**src/rtl/instruction_cr_compressor_pkg.sv**
```systemverilog
// Shared constants and types for the CR-format instruction compressor.
// Holds opcodes, CR funct4 codes and the packer state encoding.
package instruction_cr_compressor_pkg;

  localparam logic [6:0] OP_JALR = 7'b1100111;
  localparam logic [6:0] OP_ADD  = 7'b0110011;

  localparam logic [3:0] C_F4_JR_MV    = 4'b1000;
  localparam logic [3:0] C_F4_JALR_ADD = 4'b1001;
  localparam logic [1:0] C_Q2          = 2'b10;

  localparam logic [15:0] C_NOP = 16'h0001;

  typedef enum logic {
    EMPTY = 1'b0,
    HALF  = 1'b1
  } packState_e;

  function automatic logic [15:0] crPack(
    input logic [3:0] f4,
    input logic [4:0] r1,
    input logic [4:0] r2
  );
    return {f4, r1, r2, C_Q2};
  endfunction

endpackage

```
**src/rtl/instruction_cr_compressor_encode.sv**
```systemverilog
// Combinational RV32I -> CR-format classifier.
// Recognises jr, jalr, mv and add forms; everything else passes through.
module instruction_cr_compressor_encode
  import instruction_cr_compressor_pkg::*;
(
  input  logic [31:0] iINSTR,
  output logic        oCOMPRESSIBLE,
  output logic [15:0] oCINSTR
);

  logic [6:0]  opcode;
  logic [4:0]  rd;
  logic [2:0]  funct3;
  logic [4:0]  rs1;
  logic [4:0]  rs2;
  logic [6:0]  funct7;
  logic [11:0] imm;

  logic isJalr;
  logic isAdd;
  logic isJr;
  logic isCJalr;
  logic isMv;
  logic isCAdd;

  assign opcode = iINSTR[6:0];
  assign rd     = iINSTR[11:7];
  assign funct3 = iINSTR[14:12];
  assign rs1    = iINSTR[19:15];
  assign rs2    = iINSTR[24:20];
  assign funct7 = iINSTR[31:25];
  assign imm    = iINSTR[31:20];

  assign isJalr = (opcode == OP_JALR)
               && (funct3 == 3'b000)
               && (imm == 12'd0)
               && (rs1 != 5'd0);

  assign isAdd = (opcode == OP_ADD)
              && (funct3 == 3'b000)
              && (funct7 == 7'd0)
              && (rd != 5'd0)
              && (rs2 != 5'd0);

  assign isJr    = isJalr && (rd == 5'd0);
  assign isCJalr = isJalr && (rd == 5'd1);
  // mv wins over add; rd!=0 keeps the two exclusive
  assign isMv    = isAdd && (rs1 == 5'd0);
  assign isCAdd  = isAdd && (rs1 == rd);

  always_comb begin
    oCOMPRESSIBLE = 1'b0;
    oCINSTR       = 16'd0;
    unique case (1'b1)
      isJr: begin
        oCOMPRESSIBLE = 1'b1;
        oCINSTR = crPack(C_F4_JR_MV, rs1, 5'd0);
      end
      isCJalr: begin
        oCOMPRESSIBLE = 1'b1;
        oCINSTR = crPack(C_F4_JALR_ADD, rs1, 5'd0);
      end
      isMv: begin
        oCOMPRESSIBLE = 1'b1;
        oCINSTR = crPack(C_F4_JR_MV, rd, rs2);
      end
      isCAdd: begin
        oCOMPRESSIBLE = 1'b1;
        oCINSTR = crPack(C_F4_JALR_ADD, rd, rs2);
      end
      default: begin
        oCOMPRESSIBLE = 1'b0;
        oCINSTR       = 16'd0;
      end
    endcase
  end

endmodule

```
**src/rtl/instruction_cr_compressor.sv**
```systemverilog
// Packs a stream of RV32I words into a mixed 16/32-bit stream.
// Single registered output slot with valid/ready on both sides.
module instruction_cr_compressor
  import instruction_cr_compressor_pkg::*;
(
  input  logic        iCLK,
  input  logic        iRST_N,
  input  logic [31:0] iINSTR,
  input  logic        iVALID,
  output logic        oREADY,
  input  logic        iFLUSH,
  output logic [31:0] oWORD,
  output logic        oVALID,
  input  logic        iREADY,
  output logic        oIDLE,
  output logic [15:0] oCOMP_CNT
);

  packState_e  state;
  packState_e  stateNxt;
  logic [15:0] pend;
  logic [15:0] pendNxt;
  logic        compressible;
  logic [15:0] cInstr;
  logic        accept;
  logic        flushReq;
  logic        emit;
  logic [31:0] wordNxt;

  instruction_cr_compressor_encode uEncode (
    .iINSTR        (iINSTR),
    .oCOMPRESSIBLE (compressible),
    .oCINSTR       (cInstr)
  );

  assign oREADY   = !oVALID || iREADY;
  assign accept   = iVALID && oREADY;
  // an incoming instruction always beats a flush
  assign flushReq = iFLUSH && !iVALID && oREADY;
  assign oIDLE    = (state == EMPTY) && !oVALID;

  always_comb begin
    stateNxt = state;
    pendNxt  = pend;
    emit     = 1'b0;
    wordNxt  = oWORD;
    case (state)
      EMPTY: begin
        if (accept) begin
          if (compressible) begin
            pendNxt  = cInstr;
            stateNxt = HALF;
          end else begin
            emit    = 1'b1;
            wordNxt = iINSTR;
          end
        end
      end
      HALF: begin
        if (accept) begin
          emit = 1'b1;
          if (compressible) begin
            wordNxt  = {cInstr, pend};
            stateNxt = EMPTY;
          end else begin
            wordNxt = {iINSTR[15:0], pend};
            pendNxt = iINSTR[31:16];
          end
        end else if (flushReq) begin
          emit     = 1'b1;
          wordNxt  = {C_NOP, pend};
          stateNxt = EMPTY;
        end
      end
      default: begin
        stateNxt = EMPTY;
      end
    endcase
  end

  always_ff @(posedge iCLK or negedge iRST_N) begin
    if (!iRST_N) begin
      state     <= EMPTY;
      pend      <= 16'd0;
      oWORD     <= 32'd0;
      oVALID    <= 1'b0;
      oCOMP_CNT <= 16'd0;
    end else begin
      state <= stateNxt;
      pend  <= pendNxt;
      if (oREADY) begin
        oVALID <= emit;
        if (emit) begin
          oWORD <= wordNxt;
        end
      end
      if (accept && compressible
          && (oCOMP_CNT != 16'hFFFF)) begin
        oCOMP_CNT <= oCOMP_CNT + 16'd1;
      end
    end
  end

endmodule
```
**config.mk**
```make
export PLATFORM = ihp-sg13g2
export DESIGN_NAME = instruction_cr_compressor
export DESIGN_NICKNAME = d
export VERILOG_FILES = /design/src/rtl/instruction_cr_compressor_pkg.sv /design/src/rtl/instruction_cr_compressor_encode.sv /design/src/rtl/instruction_cr_compressor.sv
export SDC_FILE = /design/constraint.sdc
export NUM_CORES = 1
export LEC_CHECK = 0
export BUFFER_PORTS_ARGS = -buffer_cell sg13g2_buf_2
export CORE_AREA = 18 18 137 140
export DETAILED_ROUTE_END_ITERATION = 10
export DIE_AREA = 0 0 155 158
export GPL_ROUTABILITY_DRIVEN = 1
export HOLD_SLACK_MARGIN = 0.03
export PLACE_DENSITY = 0.76
export SYNTH_ARGS = -nofsm -noshare
export SYNTH_HDL_FRONTEND = slang
export SYNTH_SLANG_ARGS = --single-unit
```
**constraint.sdc**
```tcl
create_clock -name iCLK -period 1.8 [get_ports iCLK]
set_clock_uncertainty 0.1 [all_clocks]
set_input_delay 0.27 -clock iCLK [delete_from_list [all_inputs] [get_ports iCLK]]
set_output_delay 0.27 -clock iCLK [all_outputs]
set_load 0.05 [all_outputs]
```
==> flow_summary.yaml, run 1 <==
worst_setup_path:
  end_kind: "flop"
  cp_num_buf_inv: 0
  critPathMaxStageDelay_ns: 0.37
  cp_max_fo: 5
  cpMaxStageDelayCell: "nor3_1"
  start_kind: "flop"
  arrival_ns: 1.72
  worstPathCellList: "and4_1 > nand4_1 > nor3_1 > nand3_1 > xnor2_1"
  crit_family: "simple AND/OR/NAND/NOR gates"
  critPathRequiredTime_ns: 1.92
  path_class: "reg -> reg"
power_and_ir_drop:
  seq_power_share: 0.557
  pwr-share-clk: 0.280
  p_per_area_nw_per_um2: 484.0
  p_int_mw: 3.131
  ir_drop_v: 0.006284
  p_comb_frac: 0.162
  swShare: 0.2287
  p_leak_nw: 424.7
  switchingPower_mw: 0.9282
clock_tree:
  cts_sinks: 66
  cts_tree: "done"
  ctsHoldBuffers: 0
  htree_levels: 4
  cts_buffer_depth: 2
  clkLatencyLatePin_ns: 0.34
  postCtsSetupRepairBufs: 0
  cts-resized-gates: 0
  clk_pin_slew_ns: 0.03
  numCtsBuffers: 17
  cts_root_buf: "buf_4"
placement:
  port_buffers: 87
  dp_hpwl_um: 11950
  gp_congestion: 0.5075
  dpl-instance-area_um2: 7920
  place_inst: 510
run_status:
  status: "complete, but fails checks"
  violations: "max-fanout violations"
grt:
  grt_max_degree: 17
  gr-total-overflow: 0
  grt_pass1_wl_um: 23510
  grt_usage: 0.08577
  antenna_found_initial: 0
  grt_pass1_vias: 3570
floorplanning:
  fp.dieH_um: 158
  die-area_um2: 24490
  dieWidth_um: 155
  tap_cells: 0
  start_util: 0.4820
  core_um2: 14340
  io_pins: 88
  rows: 32
layout:
  drive_gt1_frac: 0.2200
  stdcell_count: 541
  multi_input_area_um2: 3268
  ff_latch_area_um2: 3233
  n_antenna_cell: 0
  stdcell_area_um2: 8388
  fillers: 757
  fin_util: 0.5849
  nNetsFinal: 566
  area_growth_pct: 21.34
route:
  metal4_length_um: 595
  wirelength_metal2_um: 7764
  drt_iter0_drc: 292
  wl_metal3_um: 6581
  avgRoutedWirePerCell_um: 27.63
  vias_per_cell: 6.368
  ant_nets: 0
  drt-total-wl_um: 14950
  route.vias.total: 3445
  firstDrtPassIters: 4
  drcViolationCount: 0
synthesis:
  synth_warnings: 1
  syn-cell-area_um2: 6913
  syn_avg_cell_area_um2: 17.68
  synth_ff_type: "dfrbpq_1"
  ys_seq_area_frac: 0.4677
  yosysUniqueCellTypes: 30
  syn_inst: 391
  synth_nets: 428
  ys_ff_latch: 66
sta:
  min_period_over_period: 0.8860
  slew_viol_final: 0
  grt_setup_unrepaired: "no"
  max_freq_mhz: 627.0
  drv_fanout: 1
  slew_headroom: 0.8588
  worst_slew_pin_slew_ns: 0.3540
  period_needed_ns: 1.595
  setup_viol_count_final: 0
  hold_slack_ns: 0.06838
  finalHoldViolations: 0
job:
  cap_viol_max_count: 0
worst_hold_path:
  min_path_type: "in -> async"
==> registers in the layout, indices dropped and copies added, names as in the netlist <==
register / flops
oWORD: 32
oCOMP_CNT: 16
pend: 16
oVALID: 1
state: 1
==> per-layer routing <==
layer	up-vias	GRT usage	share of wire
Metal4	4	0.0007710	0.040
Metal5	-	0	0.00040
Metal3	118	0.1315	0.44
Metal1	1738	-	-
Metal2	1585	0.2228	0.52
==> through the flow <==
step                TNS (ns)  setup WS [ns]  power [mW]
floorplan                  0        0.06543       2.698
global placement           0        0.02296       2.928
detailed placement   -0.2816       -0.03639       2.943
CTS                        0         0.2291       4.083
global route               0        0.08610       4.212
finish                     0         0.2051       4.059
==> placed cells by master (no fill, tap or decap), types with 7 or more instances in the layout <==
| cell | n |
|---|---|
| and2_1 | 9 |
| a221oi_1 | 7 |
| nor3_1 | 13 |
| inv_1 | 31 |
| mux2_1 | 57 |
| o21ai_1 | 30 |
| xnor2_1 | 14 |
| nand3_1 | 22 |
| nor2_1 | 13 |
| buf_8 | 19 |
| nand4_1 | 16 |
| buf_2 | 92 |
| dfrbpq_1 | 66 |
| nand2_1 | 33 |
| buf_1 | 54 |
| a21oi_1 | 10 |
==> power by group through the flow <==
stage               Sequential, mW  Clock, mW  Combinational, mW
floorplan                     2.49          0              0.204
global placement              2.28          0              0.652
detailed placement            2.28          0              0.660
CTS                           2.26       1.16              0.664
global route                  2.28       1.23              0.701
finish                        2.26       1.14              0.660
==> logic make-up after synthesis <==
logic type      count (synthesis)  synth area share
mux                            57            0.1496
compound gates                 55           0.08055
simple gates                  146            0.2047
flops                          66            0.4677
xor+xnor                       18           0.03780
buf+inv                        49           0.05958
==> cells in the mapped netlist, drive strengths merged (4+ instances only) <==
master,instances,area share
buf,32,0.046
nand2,33,0.035
xor2,4,0.0084
or2,4,0.0052
nor3,13,0.017
and2,9,0.012
o21ai,30,0.039
a21oi,10,0.013
mux2,57,0.15
inv,17,0.013
nand4,16,0.025
nand3b,4,0.0073
xnor2,14,0.029
a221oi,7,0.015
dfrbpq,66,0.47
nand2b,6,0.0079
nor4,9,0.020
nor2,13,0.014
or4,5,0.010
and4,6,0.013
nand3,22,0.029
a22oi,5,0.0078
nor2b,4,0.0058
==> layout make-up <==
type	instances	share of cell area
Sequential cell	66	0.3855
Inverter	17	0.01103
Clock inverter	14	0.009085
Multi-Input combinational cell	276	0.3896
Clock buffer	17	0.04672
Timing Repair Buffer	151	0.1581
==> worst paths after layout <==
check | slack, ns | startpoint | endpoint | cells past startpoint
min in group iCLK | 0.10 | iINSTR[30] | pend[14] | 3
max in group asynchronous | 0.98 | iRST_N | pend[4] | 3
worst max register to register | 0.21 | oCOMP_CNT[3] | oCOMP_CNT[12] | 5
worst min-delay path | 0.07 | iRST_N | oWORD[25] | 1
worst min register to register | 0.19 | oCOMP_CNT[7] | oCOMP_CNT[7] | 1
worst max-delay path | 0.21 | oCOMP_CNT[3] | oCOMP_CNT[12] | 5
No activity file was read; power rests on OpenSTA's default activity.
==> run 2, diff against run 1 <==
--- a/config.mk
+++ b/config.mk
@@ -12,6 +12,7 @@
 export GPL_ROUTABILITY_DRIVEN = 1
 export HOLD_SLACK_MARGIN = 0.03
 export PLACE_DENSITY = 0.76
+export SETUP_SLACK_MARGIN = 0.5
 export SYNTH_ARGS = -nofsm -noshare
 export SYNTH_HDL_FRONTEND = slang
 export SYNTH_SLANG_ARGS = --single-unit
==> run 2 against run 1 <==
  * The run still ends with max-fanout violations unresolved
  * Flip-flop and latch count is the same
  * Register-to-register slack gained 0.21 ns
  * Sequential power barely moved
  * Cell area up 13%
  * Critical path depth grew 6
  * Wire length rose by 11%
  * First-iteration DRC count decreased by 22%
  * Critical endpoint is now oWORD[17]
  * Largest cell class unchanged
==> flow_summary.yaml, run 2 (synthesis results as in run 1) <==
run_status:
  status: "complete, but fails checks"
  violations: "max-fanout violations"
layout:
  mostFrequentLayoutCells: "buf_2, buf_1, dfrbpq_1"
  final_common_cell: "buf_2"
  stdcell_area_um2: 9489
  fillers: 683
  area_growth_pct: 37.27
  reg_top3: "oWORD: 32 flops, oCOMP_CNT: 16 flops, pend: 16 flops"
  nNetsFinal: 612
  drive_gt1_frac: 0.3044
  largest-register: "oWORD"
  n_antenna_cell: 0
  largest_reg_flops: 32
floorplanning:
  start_util: 0.4820
  core_um2: 14340
  fp.dieH_um: 158
  die-area_um2: 24490
  tap_cells: 0
  rows: 32
  io_pins: 88
  dieWidth_um: 155
route:
  firstDrtPassIters: 4
  vias_per_cell: 6.240
  ant_nets: 0
  drcViolationCount: 0
  avgRoutedWirePerCell_um: 28.11
  drt_iter0_drc: 229
  drt-total-wl_um: 16530
  route.vias.total: 3669
sta:
  setup_viol_count_final: 0
  fin_setup_tns_ns: 0
  worst_slew_pin_slew_ns: 0.2434
  grt_setup_unrepaired: "yes"
  finalHoldViolations: 0
  min_period_over_period: 0.8266
  max_freq_mhz: 672.1
  slew_viol_final: 0
  period_needed_ns: 1.488
  fin_ws_ns: 0.3122
  slew_headroom: 0.9029
  drv_fanout: 1
  hold_slack_ns: 0.09199
worst_hold_path:
  min_path_type: "in -> reg"
  min_from: "iREADY"
  hold_path_depth: 3
clock_tree:
  cts_root_buf: "buf_4"
  clkLatencyLatePin_ns: 0.33
  cts_tree: "done"
  cts_buffer_depth: 2
  cts_sinks: 66
  htree_levels: 4
  numCtsBuffers: 17
  clk_pin_slew_ns: 0.03
placement:
  gp_congestion: 0.5025
  dpl-instance-area_um2: 8007
  port_buffers: 87
  dp_hpwl_um: 12220
  place_ws_ns: -0.04007
grt:
  grt_pass1_vias: 3703
  grt_max_degree: 17
  antenna_found_initial: 0
  gr-total-overflow: 0
  grt_usage: 0.09160
  grt_pass1_wl_um: 24940
worst_setup_path:
  start_kind: "input port"
  path_class: "in -> reg"
  end_kind: "flop"
  cp_max_fo: 7
  crit_start: "iINSTR[29]"
  reg2reg_from: "oCOMP_CNT[0]"
  arrival_ns: 1.60
  critPathRequiredTime_ns: 1.92
  reg2regPathDepth: 6
job:
  cap_viol_max_count: 0
power_and_ir_drop:
  p_per_area_nw_per_um2: 436.1
  ir_drop_v: 0.006620
  p_leak_nw: 383.7
[run 2: changes by cell type in the layout (fill, tap and decap cells not counted), moves of 5 or more]
cell      before  now
buf_1         54   65
buf_16         0    7
buf_2         92   99
buf_8         19   39
dfrbpq_1      66   59
dfrbpq_2       0    7
nor3_1        13    7
nor3_2         0    6
nor4_1         5    0
nor4_2         4    9
[run 2: final timing paths]
path / endpoint / slack, ns
setup / recovery: oWORD[17] / 0.31
hold / removal: oVALID / 0.09
setup reg to reg: oCOMP_CNT[14] / 0.42
hold reg to reg: oCOMP_CNT[4] / 0.19
max in group asynchronous: oCOMP_CNT[7] / 0.65
min in group asynchronous: oCOMP_CNT[10] / 0.40
[run 2: cell type report]
type | count | area (um^2) | area share
Inverter | 17 | 92.53 | 0.009751
Multi-Input combinational cell | 276 | 3393 | 0.3576
Sequential cell | 66 | 3246 | 0.3421
Timing Repair Buffer | 197 | 2283 | 0.2405
Clock buffer | 18 | 399.2 | 0.04207
Clock inverter | 14 | 76.20 | 0.008031
[run 2: power breakdown]
group	switching, mW	internal, mW
clock network	0.446	0.699
logic	0.432	0.296
registers	0.0685	2.20
total	0.946	3.19
[run 2: worst max-delay path, stage by stage]
cell	delay, ns
buf_16	0.06
nor4_2	0.22
buf_1	0.13
nand2_2	0.09
nor4_2	0.18
a21o_1	0.13
o21ai_1	0.12
buf_8	0.13
buf_8	0.08
buf_8	0.07
mux2_1	0.12
[run 2: layer usage]
metal / vias up / global-route usage / part of all wire / wire (um)
Metal1: 1832 / - / - / -
Metal2: 1684 / 0.2448 / 0.53 / 8834
Metal3: 151 / 0.1349 / 0.42 / 6861
Metal4: 2 / 0.001349 / 0.049 / 807
Metal5: - / 0 / 0.0015 / 24
[run 2: repair_timing]
item                       CTS  global route
hold endpoints to repair     0             2
pin swaps                   27            23
resized for setup           52            36
gates cloned                 0             0
setup buffers               21            17
hold buffers                 0             1
setup endpoints to repair   67            68
[run 2: through the flow]
step | std cells | power, mW | utilization
5_1_grt | 588 | 4.289 | 0.6617
3_3_place_gp | 517 | 2.936 | 0.5583
4_1_cts | 570 | 4.134 | 0.6282
6_report | 588 | 4.138 | 0.6617
2_1_floorplan | 391 | 2.699 | -
3_5_place_dp | 517 | 2.950 | 0.5583
